<file path="src/rtl/mem_block_mover.sv">
// mem_block_mover
//
// Bus-initiator engine for a single-port byte RAM with a registered read.
// It either copies a block of bytes from one RAM region to another, or fills
// a region with a constant byte. While busy it owns the RAM port.
//
// Ports
//   clk          system clock, rising edge
//   RST          synchronous, active-high reset
//   start        command strobe, sampled only in IDLE
//   mode         0 = copy, 1 = fill (latched on start)
//   src_addr     copy source base (latched on start, ignored in fill)
//   dst_addr     destination base (latched on start)
//   length       byte count (latched on start)
//   fill_value   fill byte (latched on start)
//   abort        ends an active transfer after the current access
//   busy         high while accessing RAM (READ/WRITE/FILL)
//   done         one-cycle pulse at the end of every command
//   error        range error on the last command
//   bytes_done   RAM writes completed for the current/last command
//   mem_address  RAM address
//   mem_data     RAM write data
//   mem_read     RAM read strobe
//   mem_write    RAM write strobe
//   mem_dataout  RAM read data, valid the cycle after a mem_read cycle
module mem_block_mover #(
  parameter int MEM_DEPTH = 32768
) (
  input  logic        clk,
  input  logic        RST,
  input  logic        start,
  input  logic        mode,
  input  logic [15:0] src_addr,
  input  logic [15:0] dst_addr,
  input  logic [15:0] length,
  input  logic [7:0]  fill_value,
  input  logic        abort,
  output logic        busy,
  output logic        done,
  output logic        error,
  output logic [15:0] bytes_done,
  output logic [15:0] mem_address,
  output logic [7:0]  mem_data,
  output logic        mem_read,
  output logic        mem_write,
  input  logic [7:0]  mem_dataout
);

  typedef enum logic [2:0] {
    S_IDLE,
    S_READ,
    S_WRITE,
    S_FILL,
    S_DONE
  } state_t;

  localparam logic [16:0] DEPTH = 17'(MEM_DEPTH);

  state_t      state;
  logic        mode_q;
  logic [15:0] src_q;
  logic [15:0] dst_q;
  logic [15:0] len_q;
  logic [7:0]  fill_q;
  logic [15:0] idx;
  logic [15:0] bytes_q;
  logic        error_q;

  // Region end addresses are formed in 17 bits so a region that runs past
  // 0xFFFF cannot wrap around and pass the range check.
  logic [16:0] dst_end;
  logic [16:0] src_end;
  logic        range_err;
  logic        last;

  assign dst_end   = {1'b0, dst_addr} + {1'b0, length};
  assign src_end   = {1'b0, src_addr} + {1'b0, length};
  assign range_err = (dst_end > DEPTH) || (!mode && (src_end > DEPTH));
  assign last      = ({1'b0, idx} + 17'd1) == {1'b0, len_q};

  // NOTE: state and datapath registers use non-blocking assignments so every
  // register samples the pre-edge values of the others.
  always_ff @(posedge clk) begin
    if (RST) begin
      state   <= S_IDLE;
      mode_q  <= 1'b0;
      src_q   <= '0;
      dst_q   <= '0;
      len_q   <= '0;
      fill_q  <= '0;
      idx     <= '0;
      bytes_q <= '0;
      error_q <= 1'b0;
    end else begin
      case (state)
        S_IDLE: begin
          // start takes priority over abort here; abort is simply not looked at
          if (start) begin
            mode_q  <= mode;
            src_q   <= src_addr;
            dst_q   <= dst_addr;
            len_q   <= length;
            fill_q  <= fill_value;
            idx     <= '0;
            bytes_q <= '0;
            error_q <= range_err;
            if (range_err || (length == 16'd0)) state <= S_DONE;
            else if (mode)                      state <= S_FILL;
            else                                state <= S_READ;
          end
        end
        S_READ: begin
          state <= abort ? S_DONE : S_WRITE;
        end
        S_WRITE, S_FILL: begin
          // The write issued this cycle always lands, even when aborting.
          bytes_q <= bytes_q + 16'd1;
          idx     <= idx + 16'd1;
          if (abort || last)       state <= S_DONE;
          else if (state == S_FILL) state <= S_FILL;
          else                      state <= S_READ;
        end
        S_DONE: begin
          state <= S_IDLE;
        end
        default: begin
          state <= S_IDLE;
        end
      endcase
    end
  end

  // Bus outputs decode only the registered state and latched command, so
  // start/abort can never glitch a strobe. In WRITE the RAM's registered read
  // data from the preceding READ is forwarded directly, so no wait state.
  // NOTE: every output gets a default before the case so no latch is inferred.
  always_comb begin
    busy        = 1'b0;
    done        = 1'b0;
    mem_read    = 1'b0;
    mem_write   = 1'b0;
    mem_address = '0;
    mem_data    = '0;
    case (state)
      S_READ: begin
        busy        = 1'b1;
        mem_read    = 1'b1;
        mem_address = src_q + idx;
      end
      S_WRITE: begin
        busy        = 1'b1;
        mem_write   = 1'b1;
        mem_address = dst_q + idx;
        mem_data    = mem_dataout;
      end
      S_FILL: begin
        busy        = 1'b1;
        mem_write   = 1'b1;
        mem_address = dst_q + idx;
        mem_data    = fill_q;
      end
      S_DONE: begin
        done = 1'b1;
      end
      default: begin
      end
    endcase
  end

  assign error      = error_q;
  assign bytes_done = bytes_q;

endmodule

</file>
<file path="config.mk">
export PLATFORM = ihp-sg13g2
export DESIGN_NAME = mem_block_mover
export DESIGN_NICKNAME = d
export VERILOG_FILES = /design/src/rtl/mem_block_mover.sv
export SDC_FILE = /design/constraint.sdc
export NUM_CORES = 1
export LEC_CHECK = 0
export ABC_CLOCK_PERIOD_IN_PS = 2400
export BUFFER_PORTS_ARGS = -buffer_cell sg13g2_buf_2
export CAP_MARGIN = 10
export CORE_MARGIN = 25
export CORE_UTILIZATION = 41
export CTS_BUF_LIST = sg13g2_buf_4
export CTS_CLUSTER_DIAMETER = 100
export DETAILED_ROUTE_END_ITERATION = 8
export PLACE_DENSITY = 0.67
export SLEW_MARGIN = 25
export SYNTH_ARGS = -nofsm -noshare
export SYNTH_HDL_FRONTEND = slang
export SYNTH_SLANG_ARGS = --single-unit
</file>
<file path="constraint.sdc">
create_clock -name clk -period 2.4 [get_ports clk]
set_input_delay 0.12 -clock clk [delete_from_list [all_inputs] [get_ports clk]]
set_output_delay 0.12 -clock clk [all_outputs]
set_load 0.01 [all_outputs]
</file>
; After elaboration in Yosys (flattened, before gate mapping)
; Cells that the tools add are included.
[totals]
ff_bits = 92
input_bits = 69
out_inout_bits = 45
wordCells = 51
[op_classes]
addsub = 7
n_lt_le_gt_ge = 2
n_eq_ne = 6
n_mux = 16
reduce_logical = 12
[op_table]
columns = op, n
row1 = one-hot mux 16 bit (2 select lines), 3
row2 = adder 16 x 16 -> 17 bit, 2
row3 = greater-than comparator 17 x 16 -> 1 bit (second input constant), 2
row4 = adder 16 x 1 -> 16 bit (second input constant), 2
row5 = adder 16 bit, 2
row6 = adder 16 x 1 -> 17 bit (second input constant), 1
row7 = == test 17 x 16 -> 1 bit, 1
row8 = logical NOT 16 bit, 1
row9 = two-way mux 16 bit, 1
row10 = one-hot mux 8 bit (2 select lines), 1
row11 = two-way mux 3 bit, 4
row12 = one-hot mux 3 bit (3 select lines), 1
row13 = == test 3 x 2 -> 1 bit (second input constant), 2
row14 = two-way mux 1 bit, 4
row15 = two-way mux 2 bit, 2
row16 = AND reduction 2 bit, 2
row17 = == test 3 x 1 -> 1 bit (second input constant), 1
row18 = == test 3 bit (second input constant), 1
row19 = logical NOT 3 bit, 1
row20 = logical OR 1 bit, 3
row21 = OR reduction 3 bit, 1
row22 = != test 2 bit (second input constant), 1
row23 = nonzero test 2 bit, 1
row24 = OR reduction 2 bit, 1
row25 = 2 further kinds, 2

; Longest topological paths before layout
; Gate-level depths: netlist of run 1.
[logic_depth]
depth_word = 8
mapped_depth = 17

; Worst setup path before layout of run 1
; No wires, ideal clock.
[synth_path]
path_type = register to output
from = reg state[2]
to = out mem_address[10]
t_arrival_ns = 1.851
required_time_ns = 2.280
slack_ns = 0.429
path_stages_with_launch = 17
n_path_buf = 4
cell_sequence = dfrbpq_1 buf_8 nand2b_1 buf_4 nor2_1 buf_4 mux2_1 a21o_1 a221oi_1 a22oi_1 buf_4 nand3_1 and3_1 a21oi_1 or3_1 nand2_1 mux2_1
[synth_between]
elab_chain_len = 3
word_cells_on_any_way = 5
[synth_lines]
columns = element, line_no
row1 = from (decl), 59  ; state_t state;
row2 = from (signal assigned), 113  ; state <= abort ? S_DONE : S_WRITE;
row3 = == test 3 x 2 -> 1 bit, 144  ; case (state)
row4 = OR reduction 2 bit (no source line), --
row5 = one-hot mux 16 bit (2 select lines) *, 144
row6 = to (decl), 42  ; output logic [15:0] mem_address,
; Every way passes the cells marked *; elsewhere a longest branch is shown, timed or not.

; Worst setup path in the final report of run 1
; Same ends and word-level chain as after synthesis.

==> results of run 1 <==
layer usage:
| metal | GRT usage | up-vias | routed length [um] |
|---|---|---|---|
| Metal4 | 0.00173 | 0 | 1080 |
| Metal2 | 0.187 | 3572 | 17300 |
| Metal5 | 0 | - | 0 |
| Metal3 | 0.119 | 174 | 14200 |
| Metal1 | - | 4274 | - |
metrics by stage:
stage	worst slack (ns)	hold slack [ns]	instance area [um^2]
after floorplan	0.429	0.226	15100
after global placement	0.193	0.271	15600
after CTS	0.000554	0.00132	16200
after detailed placement	0.155	0.277	15600
after global routing	-0.153	0.000709	16500
final	0.0187	0.0259	16500
final timing paths:
kind         depth (start not counted)         endpoint          start
max                                 16  mem_address[10]       state[2]
min                                  3        src_q[15]   src_addr[15]
max reg2reg                         12         state[1]         idx[4]
min reg2reg                          1    bytes_done[5]  bytes_done[5]
synth_stat cells, drive strengths merged:
cell type,n
nand3b,8
and4,10
dfrbpq,92
a221oi,19
xnor2,51
or3,11
tiehi,1
a22oi,25
and3,9
buf,107
or4,4
nand2,177
or2,19
a21oi,136
and2,34
mux2,18
nor2b,17
o21ai,70
a21o,16
nand2b,28
nand3,45
nor4,12
nor2,110
xor2,17
nand4,23
inv,40
nor3,27
registers in the layout (all words and copies together), names as in the netlist:
signal / flops
fill_q: 8
idx: 16
state: 3
bytes_done: 16
len_q: 16
src_q: 16
error: 1
dst_q: 16
area by class of cell:
cell class,instances,area [um^2],area share
tie cells,92,668,0.0405
inverters,40,221,0.0134
clock buffers,17,247,0.0150
flip-flops and latches,92,4510,0.273
repair buffers,233,2160,0.131
clock inverters,4,21.8,0.00132
multi-input cells,886,8680,0.526
timing repair:
action / 4_1_cts / 5_1_grt
pin swaps: 6 / 19
hold buffers: 13 / 8
cloned: 0 / 0
setup buffers: 5 / 15
endpoints found under the hold margin: 13 / 8
setup endpoints to repair: 7 / 10
resized for setup: 7 / 18
worst register-to-register path, delay by kind of cell, from the launching register on:
kind | cells | stage delay, ns
flops | 1 | 0.28
compound gates | 2 | 0.22
simple gates | 9 | 1.40
xor+xnor | 1 | 0.13
logic make-up (layout without fill, tap and decap cells):
family | Yosys count | after routing | share of synthesized area
and+or+nand+nor | 534 | 534 | 0.321
AOI/OAI and AO/OA | 266 | 266 | 0.183
buffers and inverters | 147 | 294 | 0.0937
DFF | 92 | 92 | 0.311
xor gates and xnor gates | 68 | 68 | 0.0682
muxes | 18 | 18 | 0.0226
other | 1 | 92 | 0.000501
power by group:
part	internal (uW)	switching (uW)
sequential	2140	26.4
clock	264	354
combinational	232	347
==> summary.txt, run 1 <==
Status
  – Status: finished with violations
  – Failing checks: fanout limit

Place
  – Placed cells: 1305
  – I/O Buffers: 113
  – Routability cong.: 0.508
  – Hpwl dp: 26600 um

Floorplan
  – Top Ports: 114
  – Die width: 238 um
  – # Taps: 0
  – DIE AREA: 0.0566 mm^2
  – Die Y: 238 um
  – Core box area: 0.0347 mm^2
  – Initial Util: 0.417
  – # rows: 49

Yosys
  – Register area share after synthesis: 0.311
  – Synth Register Bits: 92
  – Synthesized area per cell: 12.9 um^2
  – Synthesized area: 0.0145 mm^2
  – Post-synth top area cell: dfrbpq_1
  – Ys Warns: 1
  – Netlist cell types: 41
  – Top cells by area, synth: dfrbpq_1 31%, nand2_1 8.8%, a21oi_1 8.2%
  – Mapped Cells: 1126
  – Share of the synthesized area in the top cell type: 0.311

Clock network
  – Worst skew pair latency: 0.31 ns
  – CTS tree: done
  – Clock-pin slew on the worst setup and hold paths: 0.05 ns
  – CTS H-Tree Depth: 4
  – Clock Root Buffer: buf_4
  – Number of buffers created by CTS: 17
  – Clk buf depth: 2
  – CTS Sinks: 92

GRT
  – Initial antenna violation count: 0
  – Total GRT Usage: 0.0751
  – First-pass GRT wire length: 50800 um
  – Vias in the first global route: 8016
  – Largest net degree at the start of global routing: 17
  – GRT overflow: 0

Finish
  – Fin nets: 1431
  – Core Util, Final: 0.476
  – Antenna diodes: 0
  – Commonest non-fill, non-tap cell in the layout: nand2_1
  – Fillers: 2213
  – Most frequent cells in the layout: 174 x nand2_1, 125 x a21oi_1, 116 x buf_2, 103 x nor2_1
  – Share of cells above drive strength 1: 0.131
  – Area grow syn2layout: 14.0%
  – Finished Layout Cells: 1364

Timing
  – Fin. max-slew vios: 0
  – Worst-Margin Slew: 0.453 ns
  – Worst clock skew: 0.0150 ns
  – Setup TNS: 0 ns
  – Final Hold Viols: 0
  – Maximum clock rate: 420 MHz
  – Max-fanout violation count: 1
  – Final Critical Period: 2.38 ns
  – Crit share post-route: 0.992
  – Slew Limit Headroom: 0.819
  – RSZ-0062 raised after global routing: yes
  – Final setup fails: 0

Routing
  – Vias per inst: 5.88
  – WL/cell: 23.9 um
  – Drt initial violations: 457
  – Drt first pass iters: 5
  – Routed Antenna Nets: 0
  – Wirelength, routed: 32600 um
  – DRC Markers: 0
  – Vias: 8020

Min path
  – Worst hold-check path type: primary input to register

Critical path
  – Crit Path Max Fanout: 8
  – Most frequent CP cell: buf_8
  – CP arrival: 2.26 ns
  – CP cell instances: nand2b_2 > nor2_2 > buf_8 > buf_8 > mux2_1 > o21ai_1 > a21o_1 > a22oi_1 > buf_8 > nand3_1 > and3_2 > a21oi_2 > or3_1 > nand2_2 > mux2_1 > buf_2
  – CP Launch Type: register
  – CP Data Required Time: 2.28 ns
  – Critical Path Max Stage Delay: 0.20 ns
  – Kind of critical path: register to output pin
  – Setup crit end kind: output pin
  – Crit-path leading delay family: simple AND/OR/NAND/NOR gates
  – Slowest cell on crit path: mux2_1
  – Buffers & Inverters on Critical Path: 4
  – Flop2flop setup slack: 0.25 ns

Power and ir drop
  – Power density over cell area: 204 mW/mm^2
  – Final Power: 3370 uW
  – Leak Pwr: 1.18 uW
  – Peak supply drop: 0.00417 V

Job
  – Max cap viols: 0
Power figures use the tool's default switching activity.
==> run 2, diff against run 1 <==
- RECOVER_POWER: unset -> 100
==> summary.txt, run 2 (synthesis gave the netlist of run 1 again) <==
Routing
  – Wirelength, routed: 32500 um
  – Vias: 8008
  – Drt initial violations: 448
  – Vias per inst: 5.87
  – WL/cell: 23.9 um
  – Drt first pass iters: 5
  – Routed Antenna Nets: 0
  – DRC Markers: 0

Floorplan
  – # rows: 49
  – # Taps: 0
  – Die Y: 238 um
  – Core box area: 0.0347 mm^2
  – Initial Util: 0.417
  – DIE AREA: 0.0566 mm^2
  – Top Ports: 114
  – Die width: 238 um

Min path
  – Hold path depth: 3
  – Hold_sp: src_addr[15]
  – Worst hold-check path type: primary input to register

Place
  – Hpwl dp: 26600 um
  – Routability cong.: 0.508
  – Placed cells: 1305
  – I/O Buffers: 113

Finish
  – Finished Layout Cells: 1364
  – Area grow syn2layout: 13.8%
  – Antenna diodes: 0
  – Most frequent cells in the layout: 174 x nand2_1, 125 x a21oi_1, 109 x buf_1, 103 x nor2_1, 99 x buf_2
  – Commonest non-fill, non-tap cell in the layout: nand2_1
  – Share of cells above drive strength 1: 0.119
  – Fin nets: 1431

Power and ir drop
  – Peak supply drop: 0.00417 V
  – Leak Pwr: 1.18 uW
  – Power density over cell area: 204 mW/mm^2

Clock network
  – Clock-pin slew on the worst setup and hold paths: 0.05 ns
  – CTS tree: done
  – CTS Sinks: 92
  – Worst skew pair latency: 0.31 ns
  – Clock Root Buffer: buf_4
  – Number of buffers created by CTS: 17
  – CTS H-Tree Depth: 4
  – Clk buf depth: 2

Timing
  – Worst-Margin Slew: 0.454 ns
  – Final setup fails: 0
  – RSZ-0062 raised after global routing: yes
  – Slew Limit Headroom: 0.819
  – Maximum clock rate: 419 MHz
  – Final Critical Period: 2.38 ns
  – Crit share post-route: 0.993
  – Worst clock skew: 0.0139 ns
  – Final Hold Viols: 0
  – Max-fanout violation count: 1
  – Hold WS: 0.0262 ns
  – Setup TNS: 0 ns
  – Fin. max-slew vios: 0

Critical path
  – Most frequent CP cell: buf_8
  – Crit Path Max Fanout: 8
  – CP arrival: 2.26 ns
  – Critical Path Max Stage Delay: 0.20 ns
  – Crit. path cell count: 16
  – Buffers & Inverters on Critical Path: 4
  – Flop2flop setup slack: 0.25 ns
  – Kind of critical path: register to output pin
  – Setup crit end kind: output pin
  – Worst flop-to-flop path endpoint: state[1]
  – Slowest cell on crit path: mux2_1
  – CP Launch Point: state[2]
  – CP Launch Type: register
  – CP Data Required Time: 2.28 ns
  – Worst r2r path cells: 12
  – Critical R2R Launch: idx[4]
  – CP cell instances: nand2b_2 > nor2_2 > buf_8 > buf_8 > mux2_1 > o21ai_1 > a21o_1 > a22oi_1 > buf_8 > nand3_1 > and3_2 > a21oi_2 > or3_1 > nand2_2 > mux2_1 > buf_2
  – End of the critical path: mem_address[10]
  – Crit-path leading delay family: simple AND/OR/NAND/NOR gates

GRT
  – Initial antenna violation count: 0
  – Total GRT Usage: 0.0751
  – First-pass GRT wire length: 50800 um
  – Vias in the first global route: 8016
  – GRT overflow: 0
  – Largest net degree at the start of global routing: 17

Status
  – Status: finished with violations
  – Failing checks: fanout limit

Job
  – Max cap viols: 0
-- run 2: changes by cell type in the layout (fill, tap and decap cells not counted) --
cell	change
buf_2	-17
buf_1	+17
-- run 2: what timing repair did --
item / in CTS / in global routing
hold endpoints to repair: 13 / 8
setup buffers: 5 / 15
setup endpoints to repair: 7 / 10
pin swaps: 6 / 19
gates resized for setup: 7 / 18
hold buffers: 13 / 8
-- run 2: final cells by class --
cell class,instances,area [um^2]
Clock buffer,17,247
Clock inverter,4,21.8
Fill cell,2223,18200
Inverter,40,221
Multi-Input combinational cell,886,8680
Sequential cell,92,4510
Tie cell,92,668
Timing Repair Buffer,233,2130
-- run 2: worst reg2reg max path, stage by stage (launching register included) --
cell and delay (ns):
dfrbpq_1 0.28, and2_1 0.15, nand4_1 0.23, nor2_2 0.12, and4_1 0.25, nand4_1 0.27
xnor2_1 0.13, o21ai_1 0.08, a22oi_1 0.14, nor2b_2 0.06, and2_1 0.08, nor4_1 0.12
nand2b_1 0.11
-- run 2: worst min-delay path by stage --
stage                               end  slack, ns
after floorplan                dst_q[0]       0.23
after global placement    bytes_done[5]       0.27
after detailed placement  bytes_done[5]       0.28
after CTS                     dst_q[12]      0.001
after global routing          src_q[15]     0.0007
final                         src_q[15]       0.03
-- run 2: stage by stage --
stage	power (uW)	instance area, um^2	setup slack [ns]	utilization
floorplan	2610	15100	0.429	-
global placement	2740	15600	0.193	0.451
detailed placement	2750	15600	0.155	0.451
CTS	3370	16200	0.000554	0.467
global route	3510	16500	-0.153	0.475
finish	3370	16500	0.0161	0.475
-- run 2: layer usage --
| metal | wire [um] | track usage | vias up |
|---|---|---|---|
| Metal3 | 14200 | 0.119 | 159 |
| Metal2 | 17400 | 0.187 | 3577 |
| Metal4 | 904 | 0.00173 | 0 |
| Metal5 | 0 | 0 | - |
| Metal1 | - | - | 4272 |
-- run 2: power breakdown --
group,switching [uW],internal [uW]
registers,26.4,2140
logic,347,232
clock network,354,264
==> run 3, diff against run 2 <==
- ABC_AREA: unset -> 1
- PLACE_DENSITY: 0.67 -> 0.68
==> summary.txt, run 3 <==
Status
  – Status: finished with violations
  – Failing checks: fanout limit, setup timing

Timing
  – Final setup fails: 7
  – Crit share post-route: 1.09
  – Worst-Margin Slew: 0.328 ns
  – Max-fanout violation count: 1
  – Final Critical Period: 2.60 ns
  – Final Worst Setup Slack: -0.204 ns
  – RSZ-0062 raised after global routing: yes
  – Fin. max-slew vios: 0
  – Slew Limit Headroom: 0.869
  – Final Hold Viols: 0
  – Worst clock skew: 0.00631 ns
  – Maximum clock rate: 384 MHz

Yosys
  – Mapped Cells: 995
  – Synthesized area per cell: 12.2 um^2
  – Top cells by area, synth: dfrbpq_1 37%, nand2_1 12%, o21ai_1 7.9%
  – Top-count cell post-synth: nand2_1
  – Netlist cell types: 32
  – Share of the synthesized area in the top cell type: 0.373
  – Top FF cell, synth: dfrbpq_1
  – Post-synth top area cell: dfrbpq_1
  – Synth Register Bits: 92
  – Commonest cells in the netlist: 192 x nand2_1, 161 x inv_1, 105 x o21ai_1
  – Register area share after synthesis: 0.373
  – Synthesized area: 0.0121 mm^2
  – Ys Warns: 1

Routing
  – Drt first pass iters: 4
  – Vias per inst: 5.17
  – DRC Markers: 0
  – Drt initial violations: 361
  – Routed Antenna Nets: 0
  – Vias: 6894
  – Wirelength, routed: 27400 um
  – WL/cell: 20.5 um

GRT
  – Vias in the first global route: 6957
  – First-pass GRT wire length: 42900 um
  – Largest net degree at the start of global routing: 17
  – GRT overflow: 0
  – Total GRT Usage: 0.0750
  – Initial antenna violation count: 0

Finish
  – Fin nets: 1401
  – Core Util, Final: 0.518
  – Share of cells above drive strength 1: 0.138
  – Commonest non-fill, non-tap cell in the layout: nand2_1
  – Antenna diodes: 0
  – Most frequent cells in the layout: 186 x nand2_1, 163 x inv_1, 148 x buf_1, 105 x o21ai_1
  – Finished Layout Cells: 1334
  – Area grow syn2layout: 24.4%

Critical path
  – CP Launch Type: register
  – CP arrival: 2.48 ns
  – Kind of critical path: register to output pin
  – Crit Path Max Fanout: 4
  – Setup crit end kind: output pin
  – CP Data Required Time: 2.28 ns

Floorplan
  – DIE AREA: 0.0492 mm^2
  – Die Y: 222 um
  – Initial Util: 0.416
  – Core box area: 0.0291 mm^2
  – # Taps: 0
  – Die width: 222 um
  – Top Ports: 114
  – # rows: 45

Min path
  – Worst hold-check path type: primary input to register

Clock network
  – Clock Root Buffer: buf_4
  – CTS H-Tree Depth: 4
  – Worst skew pair latency: 0.29 ns
  – Number of buffers created by CTS: 17
  – Clk buf depth: 2
  – CTS Sinks: 92
  – CTS tree: done
  – Clock-pin slew on the worst setup and hold paths: 0.05 ns

Power and ir drop
  – Leak Pwr: 0.924 uW
  – Power density over cell area: 238 mW/mm^2
  – Peak supply drop: 0.00351 V

Place
  – Placed cells: 1207
  – I/O Buffers: 113
  – Routability cong.: 0.505
  – Hpwl dp: 21500 um

Job
  – Max cap viols: 0
run 3: changes by cell type after synthesis, sizes merged, moves of 29 or more:
cell,change
inv,+127
buf,-66
nand2,+37
o21ai,+35
a21oi,-34
nor2,-31
and2,-29
run 3: metal layers:
layer | vias up | track usage | wire length, um
Metal5 | - | 0 | 36
Metal2 | 2948 | 0.186 | 14800
Metal1 | 3811 | - | -
Metal4 | 2 | 0.00480 | 921
Metal3 | 133 | 0.117 | 11700
run 3: power breakdown:
group	internal [uW]	switching, uW
clock network	264	332
registers	2230	44.4
logic	268	435
run 3: worst max-delay path, cell delays in order, from the launching register on:
cell	delay [ns]
dfrbpq_2	0.20
inv_4	0.03
nand3_1	0.07
buf_2	0.12
o21ai_1	0.14
xnor2_1	0.15
nand2_2	0.09
nand2_2	0.06
nand2_2	0.07
nand2_2	0.05
nand2_2	0.05
nand3_1	0.07
nand3_1	0.10
nand3_1	0.08
nand3_1	0.12
nand2_2	0.05
nand3_1	0.10
nand2_2	0.07
nand3_1	0.12
nand2_2	0.05
nand3_1	0.10
nand2_2	0.05
nand3_1	0.07
nand2_1	0.05
nor2_2	0.04
buf_2	0.08
run 3: cells by family (layout without fill, tap and decap cells):
family / Yosys count / after routing / synth area share
buf+inv: 208 / 456 / 0.109
other cells: 1 / 92 / 0.000600
flops: 92 / 92 / 0.373
compound gates: 226 / 226 / 0.174
xor+xnor: 51 / 51 / 0.0612
simple gates: 417 / 417 / 0.283
run 3: per-stage QoR:
step	area (um^2)	setup WS (ns)	hold slack (ns)	total power (uW)	TNS, ns
2_1_floorplan	12800	0.405	0.220	2740	0
3_3_place_gp	13800	0.0883	0.283	2930	0
3_5_place_dp	13800	0.0135	0.289	2950	0
4_1_cts	15000	-0.160	0.00227	3570	-0.963
5_1_grt	15000	-0.483	0.00293	3750	-3.20
6_report	15000	-0.204	0.0233	3580	-0.928
run 3: layout make-up:
class / instances / area [um^2]
fillers: 1807 / 14000
clock inverters: 4 / 21.8
flip-flops and latches: 92 / 4520
inverters: 167 / 931
multi-input cells: 694 / 6350
tie cells: 92 / 668
repair buffers: 268 / 2310
clock buffers: 17 / 247
run 3: path summary, 6_finish.rpt:
path	startpoint	end	slack [ns]	cells past startpoint
worst max-delay path	state[1]	mem_address[15]	-0.20	25
worst min-delay path	src_addr[6]	src_q[6]	0.02	3
worst max register to register	idx[0]	state[1]	0.20	24
worst min register to register	dst_q[12]	dst_q[12]	0.30	2
run 3: timing repair:
action	4_1_cts	5_1_grt
hold endpoints to repair	16	4
endpoints found under the setup margin	5	16
setup buffers	92	27
gates resized for setup	12	23
cloned	0	0
pin swaps	9	28
hold buffers	14	4
